<file path="src/rtl/key_event_queue_pkg.sv">
// key_event_queue_pkg: shared widths, entry layout, repeat FSM states and key priority encoder
//   KEY_CODE_W   width of a key index
//   ENTRY_W      width of one queued entry {repeat, code}
//   ENT_REPEAT   bit position of the repeat flag inside an entry (code occupies [3:0])
//   rep_state_e  auto-repeat FSM states
//   lowest_set   index of the lowest set bit of a 16-bit vector (0 when none set)
package key_event_queue_pkg;

    localparam int KEY_CODE_W = 4;
    localparam int ENTRY_W    = 5;
    localparam int ENT_REPEAT = 4;

    typedef enum logic [1:0] {
        ST_IDLE   = 2'd0,
        ST_DELAY  = 2'd1,
        ST_REPEAT = 2'd2
    } rep_state_e;

    function automatic logic [KEY_CODE_W-1:0] lowest_set(input logic [15:0] v);
        logic [KEY_CODE_W-1:0] idx;
        idx = '0;
        for (int i = 15; i >= 0; i--)
            if (v[i]) idx = KEY_CODE_W'(i);
        return idx;
    endfunction

endpackage

</file>
<file path="src/rtl/key_event_fifo.sv">
// key_event_fifo: synchronous first-word-fall-through FIFO with separate occupancy counter
//   clk, RST  clock, asynchronous active-high reset
//   push/din  write request and data; ignored when full unless a pop happens in the same cycle
//   pop       read request; ignored when empty
//   dout      head entry, forced to 0 while empty
//   empty     no entries stored
//   full      DEPTH entries stored
//   count     entries stored, 0..DEPTH
module key_event_fifo #(
    parameter int WIDTH = 5,
    parameter int DEPTH = 4
) (
    input  logic                     clk,
    input  logic                     RST,
    input  logic                     push,
    input  logic [WIDTH-1:0]         din,
    input  logic                     pop,
    output logic [WIDTH-1:0]         dout,
    output logic                     empty,
    output logic                     full,
    output logic [$clog2(DEPTH):0]   count
);

    localparam int AW = $clog2(DEPTH);
    localparam int CW = AW + 1;

    logic [WIDTH-1:0] mem_q [DEPTH];
    logic [WIDTH-1:0] mem_d [DEPTH];
    logic [AW-1:0]    wr_q, wr_d, rd_q, rd_d;
    logic [CW-1:0]    cnt_q, cnt_d;
    logic             wr_en, rd_en;

    always_comb begin
        empty = cnt_q == '0;
        full  = cnt_q == CW'(DEPTH);
        rd_en = pop & ~empty;
        // a pop frees the slot the push needs, so a full FIFO still accepts
        wr_en = push & (~full | rd_en);
        mem_d = mem_q;
        if (wr_en) mem_d[wr_q] = din;
        // pointer width equals log2(DEPTH), so natural overflow wraps modulo DEPTH
        wr_d  = wr_q + AW'(wr_en);
        rd_d  = rd_q + AW'(rd_en);
        cnt_d = cnt_q + CW'(wr_en) - CW'(rd_en);
        dout  = empty ? '0 : mem_q[rd_q];
        count = cnt_q;
    end

    always_ff @(posedge clk)
        mem_q <= mem_d;

    always_ff @(posedge clk or posedge RST)
        if (RST) begin
            wr_q  <= '0;
            rd_q  <= '0;
            cnt_q <= '0;
        end else begin
            wr_q  <= wr_d;
            rd_q  <= rd_d;
            cnt_q <= cnt_d;
        end

endmodule

</file>
<file path="src/rtl/key_event_queue.sv">
// key_event_queue: converts debounced key levels into queued press events with valid/ready output
//   clk         clock
//   RST         asynchronous active-high reset
//   key_deb     debounced key levels, bit i high while key i held
//   ev_valid    FIFO head holds an event
//   ev_ready    consumer accepts the head this cycle
//   ev_code     key index of the head event
//   ev_repeat   head event is an auto-repeat
//   overflow    sticky flag: an event was dropped because the FIFO was full
//   fifo_count  entries currently stored
// Build option: define KEY_REPEAT_EN to add auto-repeat of a held key
// (first repeat REPEAT_DELAY cycles after the press, then every REPEAT_RATE cycles).
module key_event_queue
    import key_event_queue_pkg::*;
#(
    parameter int NKEYS        = 16,
    parameter int DEPTH        = 4,
    parameter int REPEAT_DELAY = 25_000_000,
    parameter int REPEAT_RATE  = 5_000_000
) (
    input  logic                    clk,
    input  logic                    RST,
    input  logic [NKEYS-1:0]        key_deb,
    output logic                    ev_valid,
    input  logic                    ev_ready,
    output logic [KEY_CODE_W-1:0]   ev_code,
    output logic                    ev_repeat,
    output logic                    overflow,
    output logic [$clog2(DEPTH):0]  fifo_count
);

    logic [NKEYS-1:0]      key_prev_q, key_prev_d, rise;
    logic [KEY_CODE_W-1:0] fresh_code;
    logic                  fresh, push, pop, full, empty;
    logic                  overflow_q, overflow_d;
    logic [ENTRY_W-1:0]    din, dout;

    // edge detect; only the lowest-index new press survives a multi-key edge
    always_comb begin
        rise       = key_deb & ~key_prev_q;
        key_prev_d = key_deb;
        fresh      = |rise;
        fresh_code = lowest_set(rise);
    end

`ifdef KEY_REPEAT_EN
    localparam int RW = $clog2(REPEAT_DELAY);

    rep_state_e            state_q, state_d;
    logic [RW-1:0]         cnt_q, cnt_d;
    logic [KEY_CODE_W-1:0] track_q, track_d;
    logic                  rep_push;

    // a fresh press always restarts timing and suppresses any repeat due this cycle
    always_comb begin
        state_d  = state_q;
        cnt_d    = cnt_q;
        track_d  = track_q;
        rep_push = 1'b0;
        if (fresh) begin
            state_d = ST_DELAY;
            track_d = fresh_code;
            cnt_d   = RW'(REPEAT_DELAY - 1);
        end else if (state_q != ST_IDLE) begin
            if (!key_deb[track_q]) begin
                state_d = ST_IDLE;
            end else if (cnt_q == '0) begin
                rep_push = 1'b1;
                cnt_d    = RW'(REPEAT_RATE - 1);
                state_d  = ST_REPEAT;
            end else begin
                cnt_d = cnt_q - RW'(1);
            end
        end
    end

    always_ff @(posedge clk or posedge RST)
        if (RST) begin
            state_q <= ST_IDLE;
            cnt_q   <= '0;
            track_q <= '0;
        end else begin
            state_q <= state_d;
            cnt_q   <= cnt_d;
            track_q <= track_d;
        end

    always_comb begin
        push      = fresh | rep_push;
        din       = rep_push ? {1'b1, track_q} : {1'b0, fresh_code};
        ev_repeat = dout[ENT_REPEAT];
    end
`else
    logic unused_rep_cfg;

    always_comb begin
        push           = fresh;
        din            = {1'b0, fresh_code};
        ev_repeat      = 1'b0;
        unused_rep_cfg = ^{dout[ENT_REPEAT], REPEAT_DELAY[0], REPEAT_RATE[0]};
    end
`endif

    always_comb begin
        pop        = ~empty & ev_ready;
        ev_valid   = ~empty;
        ev_code    = dout[KEY_CODE_W-1:0];
        overflow_d = overflow_q | (push & full & ~pop);
        overflow   = overflow_q;
    end

    // keys held through reset read as already pressed, so they need a release first
    always_ff @(posedge clk or posedge RST)
        if (RST) begin
            key_prev_q <= '1;
            overflow_q <= 1'b0;
        end else begin
            key_prev_q <= key_prev_d;
            overflow_q <= overflow_d;
        end

    key_event_fifo #(
        .WIDTH (ENTRY_W),
        .DEPTH (DEPTH)
    ) u_fifo (
        .clk   (clk),
        .RST   (RST),
        .push  (push),
        .din   (din),
        .pop   (pop),
        .dout  (dout),
        .empty (empty),
        .full  (full),
        .count (fifo_count)
    );

endmodule

</file>
<file path="config.mk">
export PLATFORM = asap7
export DESIGN_NAME = key_event_queue
export DESIGN_NICKNAME = d
export VERILOG_FILES = /design/src/rtl/key_event_queue_pkg.sv /design/src/rtl/key_event_fifo.sv /design/src/rtl/key_event_queue.sv
export SDC_FILE = /design/constraint.sdc
export NUM_CORES = 1
export LEC_CHECK = 0
export BUFFER_PORTS_ARGS = -buffer_cell BUFx2_ASAP7_75t_R
export CORE_UTILIZATION = 50
export CORNER = BC
export CTS_CLUSTER_DIAMETER = 15
export DETAILED_ROUTE_END_ITERATION = 10
export GPL_ROUTABILITY_DRIVEN = 0
export GPL_TIMING_DRIVEN = 0
export PLACE_DENSITY = 0.72
export SLEW_MARGIN = 10
export SYNTH_ARGS = -nofsm -noshare
export SYNTH_HDL_FRONTEND = slang
export SYNTH_HIERARCHICAL = 1
export SYNTH_MINIMUM_KEEP_SIZE = 0
export SYNTH_SLANG_ARGS = --single-unit
</file>
<file path="constraint.sdc">
# times in ps, capacitances in fF
create_clock -name clk -period 340 [get_ports clk]
set_input_delay 68 -clock clk [delete_from_list [all_inputs] [get_ports clk]]
set_output_delay 68 -clock clk [all_outputs]
set_load 2 [all_outputs]
</file>
Word-level counts from Yosys, hierarchy flattened

Cells that the tools add are included.

Register bits after elaboration: 44
Input port bits: 19
Output and inout port bits: 10
Word-level logic and storage cells: 57

Add/subtract/negate cells: 4
Magnitude comparators: 3
Eq/ne operators: 1
Mux-type cells: 23
Bitwise logic cells: 14
Reduce and logical (&&, ||, !) cells: 3

Operator list:

| operator             | count |
|---|---|
| $mux W4              | 19 |
| $bwmux W20           | 1 |
| $and A16 B16 Y16     | 1 |
| $not A16 Y16         | 1 |
| $reduce_or A16 Y1    | 1 |
| $bmux W5 S2          | 1 |
| $demux W5 S2         | 1 |
| $ge A3 B3 Y1 const B | 2 |
| $not A2 Y3           | 2 |
| $and A1 B1 Y1        | 5 |
| $mux W5              | 1 |
| $add A2 B1 Y2        | 2 |
| $add A3 B1 Y3        | 1 |
| $eq A3 B3 Y1 const B | 1 |
| $logic_not A3 Y1     | 1 |
| $lt A3 B1 Y1 const B | 1 |
| $not A1 Y1           | 3 |
| $sub A3 B1 Y3        | 1 |
| $or A1 B1 Y1         | 2 |
| $logic_and A1 B1 Y1  | 1 |

Depth between registers and ports, before layout

Gate-level depths: netlist of run 1.

Word-level depth: 19
Mapped depth: 11
Gate-level depth less buffers: 9

Cells and area by module

The synthesis of run 1 kept the hierarchy.

By module, submodules not included:

| module          | times used | cells an instance | area each (µm²) | seq. area each (µm²) |
|---|---|---|---|---|
| key_event_fifo  | 1          | 153               | 20.733          | 8.486 |
| key_event_queue | 1          | 68                | 11.737          | 6.444 |

Worst setup path after synthesis of run 1

OpenSTA, ideal clock, no wires.

Path type: input to register
Start point: input port key_deb[8]
End point: register u_fifo.cnt_q[2], in the netlist u_fifo/count[2]
Library setup time: 14.7 ps
Arrival time: 274.6 ps
Path slack: 50.8 ps
Stages: 9
Path buffers: 1
Cell sequence: AO22x2 OR4x1 OR4x2 BUFx2 XOR2x2 AND2x2 FAx1 XNOR2x2 XNOR2x2

Cells in the longest elaborated chain, start to end: 5

RTL lines:

| item                 | RTL line              | source |
|---|---|---|
| start, declared      | key_event_queue.sv:23 | `input logic [NKEYS-1:0] key_deb,` |
| $and A16 B16 Y16     | key_event_queue.sv:40 | `rise = key_deb & ~key_prev_q;` |
| $reduce_or A16 Y1    | key_event_queue.sv:42 | `fresh = \|rise;` |
| net fresh            | key_event_queue.sv:34 | `logic fresh, push, pop, full, empty;` |
| $and A1 B1 Y1        | key_event_fifo.sv:38  | `wr_en = push & (~full \| rd_en);` |
| $add A3 B1 Y3        | key_event_fifo.sv:44  | `cnt_d = cnt_q + CW'(wr_en) - CW'(rd_en);` |
| $sub A3 B1 Y3        | key_event_fifo.sv:44  |  |
| net u_fifo.cnt_d[2]  | key_event_fifo.sv:30  | `logic [CW-1:0] cnt_q, cnt_d;` |
| end signal, assigned | key_event_fifo.sv:60  | `cnt_q <= cnt_d;` |
| end, declared        | key_event_fifo.sv:30  |  |

The timed path passes the listed nets, and every way through them passes these cells.
A chain may end at the register's enable or synchronous reset.

Final worst setup path of run 1

Start point: register key_prev_q[11]
End point: register u_fifo.cnt_q[2], in the netlist u_fifo/count[2]

Cells in the longest elaborated chain, start to end: 6

RTL lines:

| item                   | RTL line               | source |
|---|---|---|
| start, declared        | key_event_queue.sv:32  | `logic [NKEYS-1:0] key_prev_q, key_prev_d, rise;` |
| start signal, assigned | key_event_queue.sv:118 | `key_prev_q <= key_prev_d;` |
| $not A16 Y16           | key_event_queue.sv:40  |  |
| $and A16 B16 Y16       | key_event_queue.sv:40  |  |
| $reduce_or A16 Y1      | key_event_queue.sv:42  |  |
| net fresh              | key_event_queue.sv:34  |  |
| $and A1 B1 Y1          | key_event_fifo.sv:38   |  |
| $add A3 B1 Y3          | key_event_fifo.sv:44   |  |
| $sub A3 B1 Y3          | key_event_fifo.sv:44   |  |
| net u_fifo.cnt_d[2]    | key_event_fifo.sv:30   |  |

The timed path passes the listed nets, and every way through them passes these cells.

==> results of run 1 <==
==> sequential cells by signal, summed over array words and instances, names as in the netlist <==
name          flops
u_fifo/wr_q       2
u_fifo/rd_q       2
u_fifo/count      3
overflow          1
u_fifo/mem_q     16
key_prev_q       16
==> how the worst min path moves through the flow <==
stage	startpoint	slack [ps]	end
floorplan	u_fifo/mem_q[15]$_DFFE_PP_	44	u_fifo/mem_q[15]$_DFFE_PP_
global placement	u_fifo/mem_q[7]$_DFFE_PP_	45	u_fifo/mem_q[7]$_DFFE_PP_
detailed placement	u_fifo/mem_q[7]$_DFFE_PP_	45	u_fifo/mem_q[7]$_DFFE_PP_
CTS	key_deb[9]	25	key_prev_q[9]$_DFF_PP1_
global route	key_deb[9]	23	key_prev_q[9]$_DFF_PP1_
finish	key_deb[15]	25	key_prev_q[15]$_DFF_PP1_
==> routing by layer <==
metal  global-route usage  up-vias  share of wire
M1                      -      764              -
M2                  0.151     1086           0.43
M3                  0.121       69           0.47
M4                 0.0266       16          0.067
M5                 0.0215        0          0.029
M6                      0        0              0
M7                      0        -              0
==> worst reg2reg max path, delay by kind of cell, from the launching register on <==
family	cells	stage delay, ps
buf+inv	1	26
xor+xnor	3	74
fa+ha+maj	1	15
compound gates	1	26
flops	1	52
simple gates	3	81
==> cell type report <==
| class | instances | area [µm²] | area share |
|---|---|---|---|
| Clock inverter | 2 | 0.146 | 0.00415 |
| Tie cell | 25 | 1.09 | 0.0311 |
| Timing Repair Buffer | 27 | 1.97 | 0.0561 |
| Clock buffer | 6 | 0.437 | 0.0125 |
| Buffer | 11 | 1.08 | 0.0307 |
| Multi-Input combinational cell | 128 | 14.1 | 0.402 |
| Sequential cell | 40 | 13.8 | 0.392 |
| Tap cell | 56 | 1.63 | 0.0465 |
| Inverter | 20 | 0.875 | 0.0249 |
==> power breakdown <==
part	switching [mW]	leakage (nW)	total, mW	internal, mW
Combinational	0.200	12.3	0.450	0.250
Sequential	0.0482	5.34	0.312	0.264
Clock	0.0593	0.359	0.0863	0.0270
==> metrics by stage <==
step	cells	total power [mW]
after floorplan	224	0.702
after global placement	307	0.767
after detailed placement	307	0.771
after CTS	315	0.854
after global routing	315	0.879
final	315	0.848
==> reports/results.ini, run 1 <==
[worst_setup_path]
crit_path_start_kind=register
cpMostUsedCell=XNOR2x2
reg2reg_to=u_fifo/count[2]$_DFF_PP0_
setup.worst_path.end=u_fifo/count[2]$_DFF_PP0_
required_ps=367
crit_start=key_prev_q[11]$_DFF_PP1_
cp_num_buf_inv=1
path_delay_family=simple AND/OR/NAND/NOR gates
cpPeakStageDelay_ps=52
reg2reg_depth=9
reg2reg_from=key_prev_q[11]$_DFF_PP1_
worst-endpoint-arrival_ps=314
cp_num_cells=9
path_class=reg2reg
cp-end-kind=register
cp_max_fo=10
rrSetupSlack_ps=53
crit_chain=AO22x2 > OR4x1 > OR4x2 > BUFx2 > XOR2x2 > AND2x2 > FAx1 > XNOR2x2 > XNOR2x2
critPathSlowestCell=DFFASRHQNx1

[finish]
fin_area_um2=35.1
num_antenna_cells=0
final_util=0.606
area_growth_pct=17.2
nets=278
fillers=341
final_layout_size_suffix_gt1_frac=0.402
final_cell_mix=BUFx2, NAND2x1, DFFASRHQNx1, TIEHIx1, INVx1
layout_commonest_cell=BUFx2

[clocking]
cts.sinks=40
clk_pin_slew_worst_paths_ps=29
clkLatencyLatePin_ps=40
cts-htree-levels=2
cts_root_buffer=BUFx2
postCtsSetupBuffers=0
clk_path_buf_depth=2
cts_inserted_buffers=5
cts.hold.buffers_added=0
cts_resized=0
cts_tree=done

[sta]
finalSetupTns_ps=0
max_freq_mhz=3490
fin_crit_ps=287
holdWs_ps=24.9
setup_viol=0
tightest_slew_ps=141
max_slew_margin=0.558
hold_violations=0
rsz0062_at_grt=false
fin_crit_sh=0.844
fin_skew_ps=4.46
final_max_slew_viol_count=0
finalWorstSetupSlack_ps=53.2

[grt]
grt_pass1_wl_um=805
gr-usage-all-layers=0.0654
gr-total-overflow=0
first_global_vias=1869
grt_max_degree=18

[drt]
m3WireLength_um=224
ant_nets=0
via_count=1935
drt-total-wl_um=478
vias_per_cell=6.14
drc_errors=0
drtIter0Drc=39
wire_per_inst_um=1.52
firstDrtPassIters=4
dr_wl_m4_um=32
wirelength_m2_um=206

[power]
irDropWorstVdd_mv=4.69
power_per_cell_area_nw_per_um2=24200
p_leak_nw=18.0

[floorplanning]
die_area_um2=94.9
io_pins=29
initial_core_util=0.517
die_y_um=9.74
design.core.area_um2=58.0
num_rows=28
die_x_um=9.74

[yosys]
syn_inst=202
synth_area_um2=30.0
yosysWarnings=33
syn_avg_cell_area_um2=0.148

[hold_path]
hold_class=in2reg
worstHoldPathCells=1

[job]
drv_cap=0

[placed_design]
dp_hpwl_um=374
placed_area_um2=34.5
dp_slack_ps=25.0
numPortBuffers=27

[status]
outcome=finished, final reports clean

Note: power is estimated with default switching activity, not from simulation.
==> run 2: changes to the inputs <==
Settings changed: PLACE_DENSITY 0.72 to 0.74.
Clock period 340 ps to 250 ps, I/O delays scaled along.
==> reports/results.ini, run 2 (same netlist as run 1, synthesis figures left out) <==
[grt]
grt_use_m4=0.0299
gr-usage-all-layers=0.0675
grt_max_degree=18
grt_pass1_wl_um=833
global_route.peak_usage_layer=M2
use_m3=0.120
grt.m2_usage=0.156
gr-total-overflow=0
first_global_vias=1867

[worst_setup_path]
crit_path_start_kind=register
reg2reg_from=key_prev_q[14]$_DFF_PP1_
required_ps=276
rrSetupSlack_ps=-5
cp_max_fo=4
path_class=reg2reg
cp-end-kind=register
reg2reg_depth=8
reg2reg_to=u_fifo/count[2]$_DFF_PP0_
worst-endpoint-arrival_ps=281

[hold_path]
worstHoldPathCells=1
holdCritStartpoint=key_deb[9]
hold_class=in2reg
holdPathEnd=key_prev_q[9]$_DFF_PP1_

[clocking]
cts_inserted_buffers=5
cts.hold.buffers_added=0
cts_tree=done
cts.sinks=40
clkLatencyLatePin_ps=39
cts_root_buffer=BUFx2
clk_pin_slew_worst_paths_ps=28
cts-htree-levels=2
clk_path_buf_depth=2

[power]
power_per_cell_area_nw_per_um2=33000
irDropWorstVdd_mv=6.24
total_power_mw=1.20
p_leak_nw=19.6

[finish]
layout_commonest_cell=BUFx2
num_antenna_cells=0
final_layout_size_suffix_gt1_frac=0.428
area_growth_pct=21.9
multi_input_area_um2=14.3
final_cell_mix=BUFx2, NAND2x1, DFFASRHQNx1, TIEHIx1, INVx1
final_util=0.630
fillers=315
seq_area_um2=13.8
nets=288

[job]
drv_cap=0

[drt]
via_count=1982
wire_per_inst_um=1.53
drt-total-wl_um=497
drc_errors=0
vias_per_cell=6.10
ant_nets=0
firstDrtPassIters=2
drtIter0Drc=52

[status]
violations=setup timing
outcome=finished, violations left

[placed_design]
dp_hpwl_um=368
numPortBuffers=27

[sta]
final_max_slew_viol_count=0
tightest_slew_ps=140
fin_skew_ps=4.28
max_freq_mhz=3920
rsz0062_at_grt=true
hold_violations=0
setup_viol=1
fin_crit_ps=255
holdWs_ps=8.14
fin_crit_sh=1.02
finalSetupTns_ps=-5.18
finalWorstSetupSlack_ps=-5.18
max_slew_margin=0.563

[floorplanning]
io_pins=29
design.core.area_um2=58.0
num_rows=28
die_x_um=9.74
die_y_um=9.74
initial_core_util=0.517
die_area_um2=94.9

## run 2: cell count changes in the layout (fill, tap and decap cells not counted), sizes merged
cell | previous run | this run
BUF | 44 | 56
INV | 22 | 20
## run 2: critical path, stage by stage (launching register included)
cell	delay (ps)
DFFASRHQNx1	47
AO22x2	24
OR4x1	29
OR4x2	39
BUFx6f	17
OR2x2	18
FAx1	18
XNOR2x2	29
XNOR2x2	20
## run 2: through the flow
stage / cells / area [µm²] / worst slack (ps)
2_1_floorplan: 224 / 31.1 / -12.6
3_3_place_gp: 307 / 34.7 / -36.4
3_5_place_dp: 307 / 34.7 / -37.6
4_1_cts: 326 / 36.5 / -11.2
5_1_grt: 325 / 36.5 / -10.2
6_report: 325 / 36.5 / -5.18
## run 2: layer usage
layer / wire length [µm] / vias to the layer above
M7: 0 / -
M6: 0 / 0
M5: 18 / 0
M4: 50 / 18
M3: 226 / 94
M2: 202 / 1087
M1: - / 783
## run 2: final cells by class
type,count,area share
tie,25,0.0299
inverter,20,0.0240
tap,56,0.0447
clock buffer,8,0.0204
sequential,40,0.377
timing repair buffer,39,0.0858
buffer,9,0.0267
multi-input combinational,128,0.392
## run 2: how the worst max path moves through the flow
stage,slack [ps],cells past startpoint,start,end
finish,-5,8,key_prev_q[14]$_DFF_PP1_,u_fifo/count[2]$_DFF_PP0_
global route,-10,8,key_prev_q[14]$_DFF_PP1_,u_fifo/count[2]$_DFF_PP0_
CTS,-11,9,key_prev_q[14]$_DFF_PP1_,u_fifo/count[2]$_DFF_PP0_
detailed placement,-38,10,key_deb[11],u_fifo/count[2]$_DFF_PP0_
global placement,-36,10,key_deb[11],u_fifo/count[2]$_DFF_PP0_
floorplan,-13,9,key_deb[8],u_fifo/count[2]$_DFF_PP0_
## run 2: power by group
part / total, mW / switching, mW / internal (mW) / leakage, nW
clock: 0.142 / 0.0780 / 0.0642 / 0.533
sequential: 0.418 / 0.0595 / 0.359 / 5.34
combinational: 0.643 / 0.289 / 0.354 / 13.7
## run 2: what timing repair did
action                                  4_1_cts  5_1_grt
pin swaps                                     6        7
resized for setup                             4        2
setup buffers                                11        1
endpoints found under the setup margin        2       17
==> run 3: changes to the inputs <==
Settings changed: CORE_UTILIZATION 50 to 25, PLACE_DENSITY 0.74 to default.
==> reports/results.ini, run 3 (same netlist as run 1, synthesis figures left out) <==
[clocking]
cts_tree=done
cts_inserted_buffers=5
cts-htree-levels=2
clk_path_buf_depth=2
cts.sinks=40
clk_pin_slew_worst_paths_ps=18
cts_root_buffer=BUFx4
clkLatencyLatePin_ps=42

[drt]
drt-total-wl_um=507
drtIter0Drc=44
ant_nets=0
drc_errors=0
wire_per_inst_um=1.44
via_count=1974
firstDrtPassIters=2
vias_per_cell=5.59

[finish]
multi_input_area_um2=14.3
nets=292
final_layout_size_suffix_gt1_frac=0.436
seq_area_um2=13.8
fin_area_um2=37.8
layout_commonest_cell=BUFx2
num_antenna_cells=0
area_growth_pct=26.1
fillers=542
final_cell_mix=BUFx2, NAND2x1, DFFASRHQNx1, TIEHIx1, INVx1

[worst_setup_path]
path_class=reg2reg
cp_max_fo=4
crit_path_start_kind=register
worst-endpoint-arrival_ps=279
cp_num_buf_inv=0
critPathSlowestCell=DFFASRHQNx1
cpPeakStageDelay_ps=45
crit_chain=AO22x2 > OR4x1 > OR4x2 > XOR2x2 > AND2x4 > FAx1 > XNOR2x2 > XNOR2x2
required_ps=280
path_delay_family=simple AND/OR/NAND/NOR gates
cpMostUsedCell=XNOR2x2
rrSetupSlack_ps=1
cp-end-kind=register

[grt]
grt_pass1_wl_um=829
grt_max_degree=18
gr-usage-all-layers=0.0384
gr-total-overflow=0
first_global_vias=1853

[placed_design]
numPortBuffers=27
placed_area_um2=35.4
dp_hpwl_um=398
dp_slack_ps=-38.7

[power]
p_switching_uw=430
irDropWorstVdd_mv=7.89
netSwitchingFraction=0.341
p_leak_nw=20.2
total_power_mw=1.26
p_seq_frac=0.335
power_per_cell_area_nw_per_um2=33300
p_int_uw=829
power_frac_comb=0.514
p_clk_frac=0.151

[status]
outcome=finished, final reports clean

[sta]
setup_viol=0
max_slew_margin=0.562
fin_crit_sh=0.996
rsz0062_at_grt=true
holdWs_ps=7.24
max_freq_mhz=4020
finalWorstSetupSlack_ps=1.05
tightest_slew_ps=140
final_max_slew_viol_count=0
hold_violations=0
finalSetupTns_ps=0
fin_crit_ps=249
fin_skew_ps=3.33

[floorplanning]
io_pins=29
num_rows=40
design.core.area_um2=118
die_y_um=12.9
die_x_um=12.9
initial_core_util=0.254
die_area_um2=168

[job]
drv_cap=0

[hold_path]
hold_class=in2reg

## run 3: layer usage
metal,global-route usage,wire length (µm),up-vias
M1,-,-,791
M2,0.0868,198,1079
M3,0.0741,250,87
M4,0.0165,43,17
M5,0.0114,15,0
M6,0,0,0
M7,0,0,-
## run 3: worst reg2reg max path: cells and delay by family (launching register included)
| family | cells | stage delay [ps] |
|---|---|---|
| xor+xnor | 3 | 71 |
| simple gates | 3 | 82 |
| compound gates | 1 | 23 |
| flops | 1 | 45 |
| fa+ha+maj | 1 | 16 |
## run 3: layout make-up
type | count | share of cell area
buffer | 9 | 0.0235
clock buffer | 8 | 0.0289
inverter | 20 | 0.0232
multi-input combinational | 128 | 0.379
sequential | 40 | 0.364
tap | 80 | 0.0618
tie | 25 | 0.0289
timing repair buffer | 43 | 0.0907
## run 3: power groups by stage
stage / Sequential (mW) / Clock, mW / Combinational [mW]
global route: 0.427 / 0.199 / 0.678
CTS: 0.423 / 0.191 / 0.646
global placement: 0.435 / 0 / 0.616
floorplan: 0.427 / 0 / 0.532
finish: 0.422 / 0.190 / 0.647
detailed placement: 0.435 / 0 / 0.621
## run 3: repair_timing
item / CTS / global route
pin swaps: 6 / 9
hold buffers: 0 / 0
setup buffers: 12 / 4
resized for setup: 4 / 0
setup endpoints to repair: 2 / 10
## run 3: metrics by stage
step	instances	util
after detailed placement	331	0.300
after CTS	351	0.320
after floorplan	224	-
final	353	0.321
after global routing	353	0.321
after global placement	331	0.300
## run 3: final timing paths
check                           depth (start not counted)                         to                      start
worst max-delay path                                    8  u_fifo/count[2]$_DFF_PP0_    key_prev_q[9]$_DFF_PP1_
worst min-delay path                                    1    key_prev_q[3]$_DFF_PP1_                 key_deb[3]
worst max register to register                          8  u_fifo/count[2]$_DFF_PP0_    key_prev_q[9]$_DFF_PP1_
worst min register to register                          2  u_fifo/mem_q[7]$_DFFE_PP_  u_fifo/mem_q[7]$_DFFE_PP_
max in group asynchronous                               2    key_prev_q[3]$_DFF_PP1_                        RST
min in group asynchronous                               2   u_fifo/wr_q[1]$_DFF_PP0_                        RST
